## src/rtl/front_panel_pkg.sv

```systemverilog
// front_panel_pkg: shared types and constants for the front-panel controller.
// Holds the program FSM state encoding, button indices and the debounce counter sizing.
package front_panel_pkg;

  typedef enum logic [1:0] {
    IDLE,
    SETUP,
    WRITE,
    HOLD
  } fp_state_t;

  localparam int STEP_BTN  = 0;
  localparam int WRITE_BTN = 1;

  // A single-cycle debounce still needs a 1-bit counter to stay legal.
  function automatic int cnt_width(input int cycles);
    return (cycles > 1) ? $clog2(cycles) : 1;
  endfunction

endpackage

```

## src/rtl/front_panel_debouncer.sv

```systemverilog
// front_panel_debouncer: one button channel -- 2-flop synchroniser, stability counter,
// debounced level and single-cycle press/release strobes.
module front_panel_debouncer
  import front_panel_pkg::*;
#(
  parameter int CYCLES = 270000
) (
  input  logic clk,
  input  logic rst,
  input  logic raw,
  output logic level,
  output logic press_stb,
  output logic release_stb
);

  localparam int            CW      = cnt_width(CYCLES);
  localparam logic [CW-1:0] CNT_MAX = CW'(CYCLES - 1);

  logic          sync_p0, sync_p1;
  logic [CW-1:0] cnt;
  logic          flip;

  assign flip = (sync_p1 != level) && (cnt == CNT_MAX);

  always_ff @(posedge clk) begin
    if (rst) begin
      sync_p0     <= 1'b0;
      sync_p1     <= 1'b0;
      cnt         <= '0;
      level       <= 1'b0;
      press_stb   <= 1'b0;
      release_stb <= 1'b0;
    end else begin
      // Synchroniser stage p0 -> p1
      sync_p0 <= raw;
      sync_p1 <= sync_p0;
      // Stability counter stage: any agreement with the level restarts the count
      if (sync_p1 == level || flip) cnt <= '0;
      else                          cnt <= cnt + CW'(1);
      if (flip) level <= ~level;
      press_stb   <= flip & ~level;
      release_stb <= flip & level;
    end
  end

endmodule

```

## src/rtl/front_panel.sv

```systemverilog
// front_panel: debounced buttons, manual step pulse and RAM program-mode write FSM.
// Optional FRONT_PANEL_AUTOINC_EN: auto-incrementing write address while in program mode.
module front_panel
  import front_panel_pkg::*;
#(
  parameter int NUM_BUTTONS     = 3,
  parameter int DEBOUNCE_CYCLES = 270000,
  parameter int ADDR_WIDTH      = 4,
  parameter int DATA_WIDTH      = 8
) (
  input  logic                   clk,
  input  logic                   rst,
  input  logic [NUM_BUTTONS-1:0] btn_n,
  input  logic                   sw_prog,
  input  logic [ADDR_WIDTH-1:0]  sw_addr,
  input  logic [DATA_WIDTH-1:0]  sw_data,
  output logic [NUM_BUTTONS-1:0] btn_level,
  output logic [NUM_BUTTONS-1:0] btn_press,
  output logic [NUM_BUTTONS-1:0] btn_release,
  output logic                   step_pulse,
  output logic                   prog_we,
  output logic [ADDR_WIDTH-1:0]  prog_addr,
  output logic [DATA_WIDTH-1:0]  prog_data,
  output logic                   prog_busy
);

  logic                  prog_p0, prog_p1;
  logic [ADDR_WIDTH-1:0] addr_p0, addr_p1;
  logic [DATA_WIDTH-1:0] data_p0, data_p1;
  logic [ADDR_WIDTH-1:0] setup_addr;
  fp_state_t             state, state_nxt;

  for (genvar i = 0; i < NUM_BUTTONS; i++) begin : g_btn
    front_panel_debouncer #(
      .CYCLES(DEBOUNCE_CYCLES)
    ) u_deb (
      .clk        (clk),
      .rst        (rst),
      .raw        (~btn_n[i]),
      .level      (btn_level[i]),
      .press_stb  (btn_press[i]),
      .release_stb(btn_release[i])
    );
  end

  always_ff @(posedge clk) begin
    if (rst) begin
      prog_p0 <= 1'b0;
      prog_p1 <= 1'b0;
      addr_p0 <= '0;
      addr_p1 <= '0;
      data_p0 <= '0;
      data_p1 <= '0;
    end else begin
      // Switch synchroniser stage p0 -> p1
      prog_p0 <= sw_prog;
      prog_p1 <= prog_p0;
      addr_p0 <= sw_addr;
      addr_p1 <= addr_p0;
      data_p0 <= sw_data;
      data_p1 <= data_p0;
    end
  end

  assign step_pulse = btn_press[STEP_BTN] & ~prog_p1;

`ifdef FRONT_PANEL_AUTOINC_EN
  logic                  prog_p2;
  logic [ADDR_WIDTH-1:0] addr_cnt;

  // Counter tracks the switches in run mode and on entry to program mode.
  always_ff @(posedge clk) begin
    if (rst) begin
      prog_p2  <= 1'b0;
      addr_cnt <= '0;
    end else begin
      prog_p2 <= prog_p1;
      if (!prog_p1 || !prog_p2) addr_cnt <= addr_p1;
      else if (state == WRITE)  addr_cnt <= addr_cnt + ADDR_WIDTH'(1);
    end
  end

  assign setup_addr = addr_cnt;
`else
  assign setup_addr = addr_p1;
`endif

  always_ff @(posedge clk) begin
    if (rst) begin
      state     <= IDLE;
      prog_addr <= '0;
      prog_data <= '0;
    end else begin
      state <= state_nxt;
      // Address/data only move when a write is actually committed.
      if (state == SETUP && state_nxt == WRITE) begin
        prog_addr <= setup_addr;
        prog_data <= data_p1;
      end
    end
  end

  always_comb begin
    state_nxt = state;
    prog_we   = 1'b0;
    prog_busy = (state != IDLE);
    unique case (state)
      IDLE:  if (prog_p1 && btn_press[WRITE_BTN]) state_nxt = SETUP;
      SETUP: state_nxt = prog_p1 ? WRITE : IDLE;
      WRITE: begin
        prog_we   = 1'b1;
        state_nxt = prog_p1 ? HOLD : IDLE;
      end
      HOLD:  if (!prog_p1 || !btn_level[WRITE_BTN]) state_nxt = IDLE;
    endcase
  end

endmodule

```

## config.mk

```make
export PLATFORM = ihp-sg13g2
export DESIGN_NAME = front_panel
export DESIGN_NICKNAME = d
export VERILOG_FILES = /design/src/rtl/front_panel_pkg.sv /design/src/rtl/front_panel_debouncer.sv /design/src/rtl/front_panel.sv
export SDC_FILE = /design/constraint.sdc
export NUM_CORES = 1
export LEC_CHECK = 0
export BUFFER_PORTS_ARGS = -buffer_cell sg13g2_buf_4
export CAP_MARGIN = 40
export CORE_ASPECT_RATIO = 0.6
export CORE_MARGIN = 18
export CORE_UTILIZATION = 63
export DETAILED_ROUTE_END_ITERATION = 6
export PLACE_DENSITY = 0.84
export SYNTH_ARGS = -nofsm -noshare
export SYNTH_HDL_FRONTEND = slang
export SYNTH_SLANG_ARGS = --single-unit
```

## constraint.sdc

```tcl
create_clock -name clk -period 2.6 [get_ports clk]
set_input_delay 0 -clock clk [delete_from_list [all_inputs] [get_ports clk]]
set_output_delay 0 -clock clk [all_outputs]
set_load 0.02 [all_outputs]
```

==> impl_metrics.toml, run 1 <==
[outcome]
status = "complete, but fails checks"
violations = "fanout limit"

[floorplanning]
rows = 23
nWellTaps = 0
pin_count = 42
die_area_um2 = 24000
die_w_um = 188
core_um2 = 13200
start_util = 0.665
fp.dieH_um = 127

[clock_tree]
clk_latency_ns = 0.30
cts_sinks = 112
clockRootBuffer = "buf_8"
postCtsSetupBuffers = 0
cts_made_buffers = 17
cts_tree = "done"
clockBufferDepth = 2
clk_pin_slew_ns = 0.03
h-tree-depth = 4

[timing]
setup_tns_ns = 0
skew_ns = 0.00762
timing.slew.headroom = 0.783
fin_crit_sh = 0.637
finalCriticalPeriod_ns = 1.66
hold_violations = 0
setup_viol = 0
grt_setup_unrepaired = "no"
worst_slew_pin_slew_ns = 0.543
slew_violations = 0
drv_fanout = 1
fmax_mhz = 604

[grt]
gr-usage-all-layers = 0.0799
grt_pass1_wl_mm = 21.7
grt_pass1_vias = 3458
gr-total-overflow = 0
antenna_found_initial = 0
grt_max_degree = 17

[worst_setup_path]
critPathKind = "reg -> reg"
endpoint_kind = "register"
crit_end = "g_btn[0].u_deb.cnt[10]"
crit_start = "g_btn[0].u_deb.cnt[8]"
cp_num_buf_inv = 2
cp.required_ns = 2.77
timing.rr.end = "g_btn[0].u_deb.cnt[10]"
r2r-start = "g_btn[0].u_deb.cnt[8]"
crit_slowest_cell = "dfrbpq_1"
rr_worst_depth = 7
crit_arrival_ns = 1.83
critPathLaunchType = "register"
slowest_delay_ns = 0.25
crit_family = "simple AND/OR/NAND/NOR gates"
crit_fanout = 8
reg2reg_slack_ns = 0.94
cp_cell_sequence = "or4_1, nor4_1, nand4_1, nand3b_1, buf_1, buf_1, nor2_1"
cpMostUsedCell = "buf_1"
cp.depth = 7

[yosys]
syn_area_per_cell_um2 = 19.7
yosysSeqAreaShare = 0.626
syn_inst = 446
syn_area_um2 = 8770
synth.largest_area_cell = "dfrbpq_1"
netlist-cell-type-count = 26
yosysTopAreaCellShare = 0.626
ys_top_cells_by_area = "dfrbpq_1, xor2_1, nor2_1, nand2_1, nor2b_1"
ys_warn_count = 1
ys_seq_elements = 112

[drt]
drt_iter0_drc = 167
postRouteAntennaNets = 0
dr_wl_metal3_mm = 5.82
wl_metal4_um = 244
detail_route.vias_per_cell = 5.26
highest_layer = "Metal4"
drt-total-wl_mm = 13.5
routedWlPerCell_um = 21.6
drc = 0
wl_metal2_mm = 7.46
num_vias = 3296
firstDrtPassIters = 4

[final_layout]
design_area_um2 = 11100
drive_gt1_frac = 0.100
areaGrowthSynthToFinish_pct = 26.3
layout.nets = 647
diodes = 0
fillCellCount = 453

[power_and_ir_drop]
power_w = 0.00383
irDropWorstVdd_uv = 3240
p_per_area_nw_per_um2 = 346
p_leak_nw = 213

[placement]
gp_congestion = 0.497
numPortBuffers = 41
dpl_cell_area_um2 = 10000
post-dp-hpwl_mm = 9.84

[run]
cap_violations = 0

[min_path]
hp-class = "in -> reg"
power by group:
part	switching [W]	total (W)	internal (W)
registers	0.00000512	0.00236	0.00236
clock network	0.000463	0.00138	0.000921
logic	0.0000413	0.0000809	0.0000396
cells in the mapped netlist:
| cell type | instances |
|---|---|
| buf_1 | 18 |
| and3_1 | 1 |
| buf_4 | 1 |
| nor2b_1 | 32 |
| nor3_2 | 2 |
| buf_8 | 5 |
| nand3_1 | 18 |
| or4_1 | 1 |
| nor3_1 | 6 |
| nand3b_1 | 2 |
| nor2_2 | 3 |
| and2_1 | 2 |
| dfrbpq_1 | 112 |
| nand4_1 | 20 |
| and4_1 | 8 |
| inv_1 | 17 |
| a22oi_1 | 1 |
| nor2_1 | 67 |
| xor2_1 | 37 |
| mux2_1 | 2 |
| nand2b_1 | 5 |
| tiehi | 1 |
| nor4_1 | 10 |
| xnor2_1 | 20 |
| nand2_1 | 42 |
| a21oi_1 | 13 |
through the flow:
stage	cells	util	worst slack [ns]	hold WS [ns]
5_1_grt	627	0.839	0.767	0.171
2_1_floorplan	557	-	1.43	0.0529
4_1_cts	627	0.839	0.950	0.181
3_5_place_dp	593	0.761	0.991	0.126
3_3_place_gp	593	0.761	1.05	0.125
6_report	627	0.839	0.944	0.189
what timing repair did:
action                                 in CTS  in global routing
endpoints found under the hold margin      21                  0
hold buffers                               17                  0
resized for setup                           0                  0
metal layers:
layer   vias to the layer above  track usage
Metal1                     1791            -
Metal2                     1447        0.210
Metal3                       58        0.121
Metal4                        0     0.000580
Metal5                        -            0
layout by cell type, fill, tap and decap left out, types with 18 or more instances in the layout:
cell,netlist,layout
dfrbpq_1,112,112
xor2_1,37,37
buf_1,18,19
nand2_1,42,42
nand3_1,18,18
nand4_1,20,20
nor2b_1,32,32
buf_4,1,41
tiehi,1,112
xnor2_1,20,20
nor2_1,67,67
sequential cells by signal (all words and copies together), names as in the netlist:
register	flops
addr_p0	4
data_p1	8
g_btn.u_deb.release_stb	3
state	2
prog_addr	4
g_btn.u_deb.sync_p0	3
g_btn.u_deb.sync_p1	3
prog_data	8
addr_p1	4
data_p0	8
prog_p0	1
g_btn.u_deb.level	3
g_btn.u_deb.cnt	57
prog_p1	1
g_btn.u_deb.press_stb	3
worst register-to-register path: cells and delay by family, from the launching register on:
family | cells | stage delay, ns
flops | 1 | 0.25
simple gates | 5 | 0.88
buf+inv | 2 | 0.40
cell families after synthesis:
logic type,synth area share
AO/OA/AOI/OAI,0.0147
flip-flops,0.626
AND/OR/NAND/NOR,0.219
multiplexers,0.00414
buffers and inverters,0.0406
other,0.000828
XOR/XNOR,0.0944
cell type report:
cell class | count | area (um2) | area share
Sequential cell | 112 | 5490 | 0.496
Multi-Input combinational cell | 292 | 2920 | 0.263
Timing Repair Buffer | 77 | 1010 | 0.0913
Tie cell | 112 | 813 | 0.0734
Clock buffer | 17 | 749 | 0.0677
Inverter | 17 | 92.5 | 0.00836
worst min-delay path by stage:
stage                     startpoint                     end  slack (ns)  depth (start not counted)
after CTS                   btn_n[0]  g_btn[0].u_deb.sync_p0        0.18                          3
after detailed placement    btn_n[1]  g_btn[1].u_deb.sync_p0        0.13                          2
after global placement      btn_n[0]  g_btn[0].u_deb.sync_p0        0.12                          2
final                       btn_n[1]  g_btn[1].u_deb.sync_p0        0.19                          3
after global routing        btn_n[1]  g_btn[1].u_deb.sync_p0        0.17                          3
after floorplan             btn_n[0]  g_btn[0].u_deb.sync_p0        0.05                          1
Note: power is estimated with default switching activity, not from simulation.
==> run 2, diff against run 1 <==
ABC_AREA = 1   (was unset)
CORE_UTILIZATION = 52   (was 63)
PLACE_DENSITY = 0.74   (was 0.84)
clock period = 1.5 ns   (was 2.6 ns; I/O delays follow)
==> impl_metrics.toml, run 2 <==
[outcome]
status = "complete, but fails checks"
violations = "fanout limit, setup timing"

[floorplanning]
start_util = 0.529
nWellTaps = 0
core_um2 = 16300
pin_count = 42
rows = 26
die_w_um = 202
fp.dieH_um = 136
die_area_um2 = 27400

[final_layout]
diodes = 0
largest_register_ff_count = 57
design_area_um2 = 11600
final_cell_mix = "tiehi, dfrbpq_1, inv_1"
layout.nets = 737
largest_register = "g_btn.u_deb.cnt"
fillCellCount = 726
areaGrowthSynthToFinish_pct = 34.5
layout_commonest_cell = "tiehi"
drive_gt1_frac = 0.165

[timing]
worst_slew_pin_slew_ns = 0.312
skew_ns = 0.00858
timing.slew.headroom = 0.875
grt_setup_unrepaired = "yes"
drv_fanout = 1
fmax_mhz = 659
fin_crit_sh = 1.01
hold_violations = 0
finalCriticalPeriod_ns = 1.52
setup_viol = 1
slew_violations = 0
setup_slack_ns = -0.0182

[power_and_ir_drop]
power_frac_clock = 0.375
pwr-share-seq = 0.604
intPower_w = 0.00586
power_w = 0.00678
irDropWorstVdd_uv = 13100
p_comb_frac = 0.021
p_per_area_nw_per_um2 = 585
p_sw_frac = 0.134
p_leak_nw = 366
p_sw_w = 0.000911

[placement]
numPortBuffers = 41
post-dp-hpwl_mm = 9.59
dpl_cell_area_um2 = 10100
gp_congestion = 0.493

[worst_setup_path]
cpMostUsedCell = "nor3_2"
slowest_delay_ns = 0.20
cp.required_ns = 1.68
crit_slowest_cell = "dfrbpq_2"
critPathLaunchType = "register"
critPathKind = "reg -> reg"
crit_arrival_ns = 1.69
crit_fanout = 4
cp_cell_sequence = "nand2_2, nor3_2, nand4_1, nor3_2, nand3_1, nor3_2, nand3_1, nor3_2, nand2_2, nand2_2, nor2b_2"
endpoint_kind = "register"

[grt]
antenna_found_initial = 0
grt_pass1_vias = 3660
grt_max_degree = 17
grt_pass1_wl_mm = 21.4
gr-total-overflow = 0
gr-usage-all-layers = 0.0671

[clock_tree]
cts_tree = "done"
clk_latency_ns = 0.30
clk_pin_slew_ns = 0.03
clockBufferDepth = 2
clockRootBuffer = "buf_8"
cts_sinks = 112
cts_made_buffers = 17
h-tree-depth = 4

[yosys]
syn_area_per_cell_um2 = 17.3
yosysTopAreaCellShare = 0.637
syn_area_um2 = 8610
synth_common_cells = "dfrbpq_1, inv_1, nor2_1, nor3_1, nor2b_1"
yosysSeqAreaShare = 0.637
ys_warn_count = 1
ys_top_cells_by_area = "dfrbpq_1, nor3_1, nor2_1, inv_1, nor2b_1"
synth.largest_area_cell = "dfrbpq_1"
synth.most_common_cell = "dfrbpq_1"
syn_inst = 497
synth_flop_cell = "dfrbpq_1"
ys_seq_elements = 112
netlist-cell-type-count = 19

[min_path]
hp-class = "in -> reg"

[drt]
firstDrtPassIters = 4
drc = 0
drt-total-wl_mm = 13.3
postRouteAntennaNets = 0
detail_route.vias_per_cell = 4.87
routedWlPerCell_um = 18.2
drt_iter0_drc = 163
num_vias = 3562

[run]
cap_violations = 0
==> run 2: changes by cell type in the layout (fill, tap and decap cells not counted), sizes merged, moves of 8 or more <==
cell	previous run	this run
inv	17	77
xnor2	20	0
a21oi	13	22
xor2	37	3
and4	8	0
nor3	8	67
buf	77	128
o21ai	0	17
nand4	20	7
==> run 2: final timing paths <==
kind,start,end,slack (ns),cells after the start
worst max-delay path,g_btn[1].u_deb.cnt[0],g_btn[1].u_deb.cnt[18],-0.02,11
worst min-delay path,rst,data_p0[5],0.02,3
worst max register to register,g_btn[1].u_deb.cnt[0],g_btn[1].u_deb.cnt[18],-0.02,11
worst min register to register,data_p0[4],data_p1[4],0.26,1
==> run 2: logic make-up after synthesis <==
logic type | synth area share
simple gates | 0.248
flops | 0.637
buf+inv | 0.0680
compound gates | 0.0411
xor+xnor | 0.00505
other cells | 0.000842
==> run 2: layout make-up <==
class,instances,area (um2),area share
flip-flops and latches,112,5500,0.474
inverters,77,426,0.0368
repair buffers,115,1330,0.115
clock buffers,32,858,0.0741
tie cells,112,813,0.0702
multi-input cells,284,2660,0.230
==> run 2: stage by stage <==
step	TNS (ns)	utilization	setup WS, ns	hold WS [ns]	cells
floorplan	-0.0427	-	-0.0408	0.0529	608
detailed placement	-0.251	0.623	-0.0663	0.125	663
finish	-0.0182	0.712	-0.0182	0.0199	732
CTS	-0.0503	0.698	-0.0160	0.0168	719
global route	-1.51	0.712	-0.172	0.00791	732
global placement	0	0.623	0.0311	0.126	663
==> run 2: repair_timing <==
item	4_1_cts	5_1_grt
endpoints found under the setup margin	11	17
hold buffers	19	0
endpoints found under the hold margin	16	0
setup buffers	5	14
pin swaps	2	16
gates resized for setup	5	34
==> run 2: worst max-delay path, delay by kind of cell, from the launching register on <==
family           cells  cell delay [ns]
flip-flops           1             0.20
AND/OR/NAND/NOR     11             1.21
==> run 2: power by group through the flow <==
stage | logic, W | registers, W | clock network [W]
2_1_floorplan | 0.0000686 | 0.00413 | 0
3_3_place_gp | 0.000105 | 0.00413 | 0
3_5_place_dp | 0.000106 | 0.00413 | 0
4_1_cts | 0.000138 | 0.00409 | 0.00260
5_1_grt | 0.000162 | 0.00409 | 0.00271
6_report | 0.000144 | 0.00409 | 0.00254
==> run 2: per-layer routing <==
metal	GRT usage	part of all wire	vias to the layer above	routed length [um]
Metal1	-	-	2008	-
Metal2	0.171	0.57	1507	7580
Metal3	0.106	0.41	47	5480
Metal4	0	0.020	0	264
Metal5	0	0	-	0
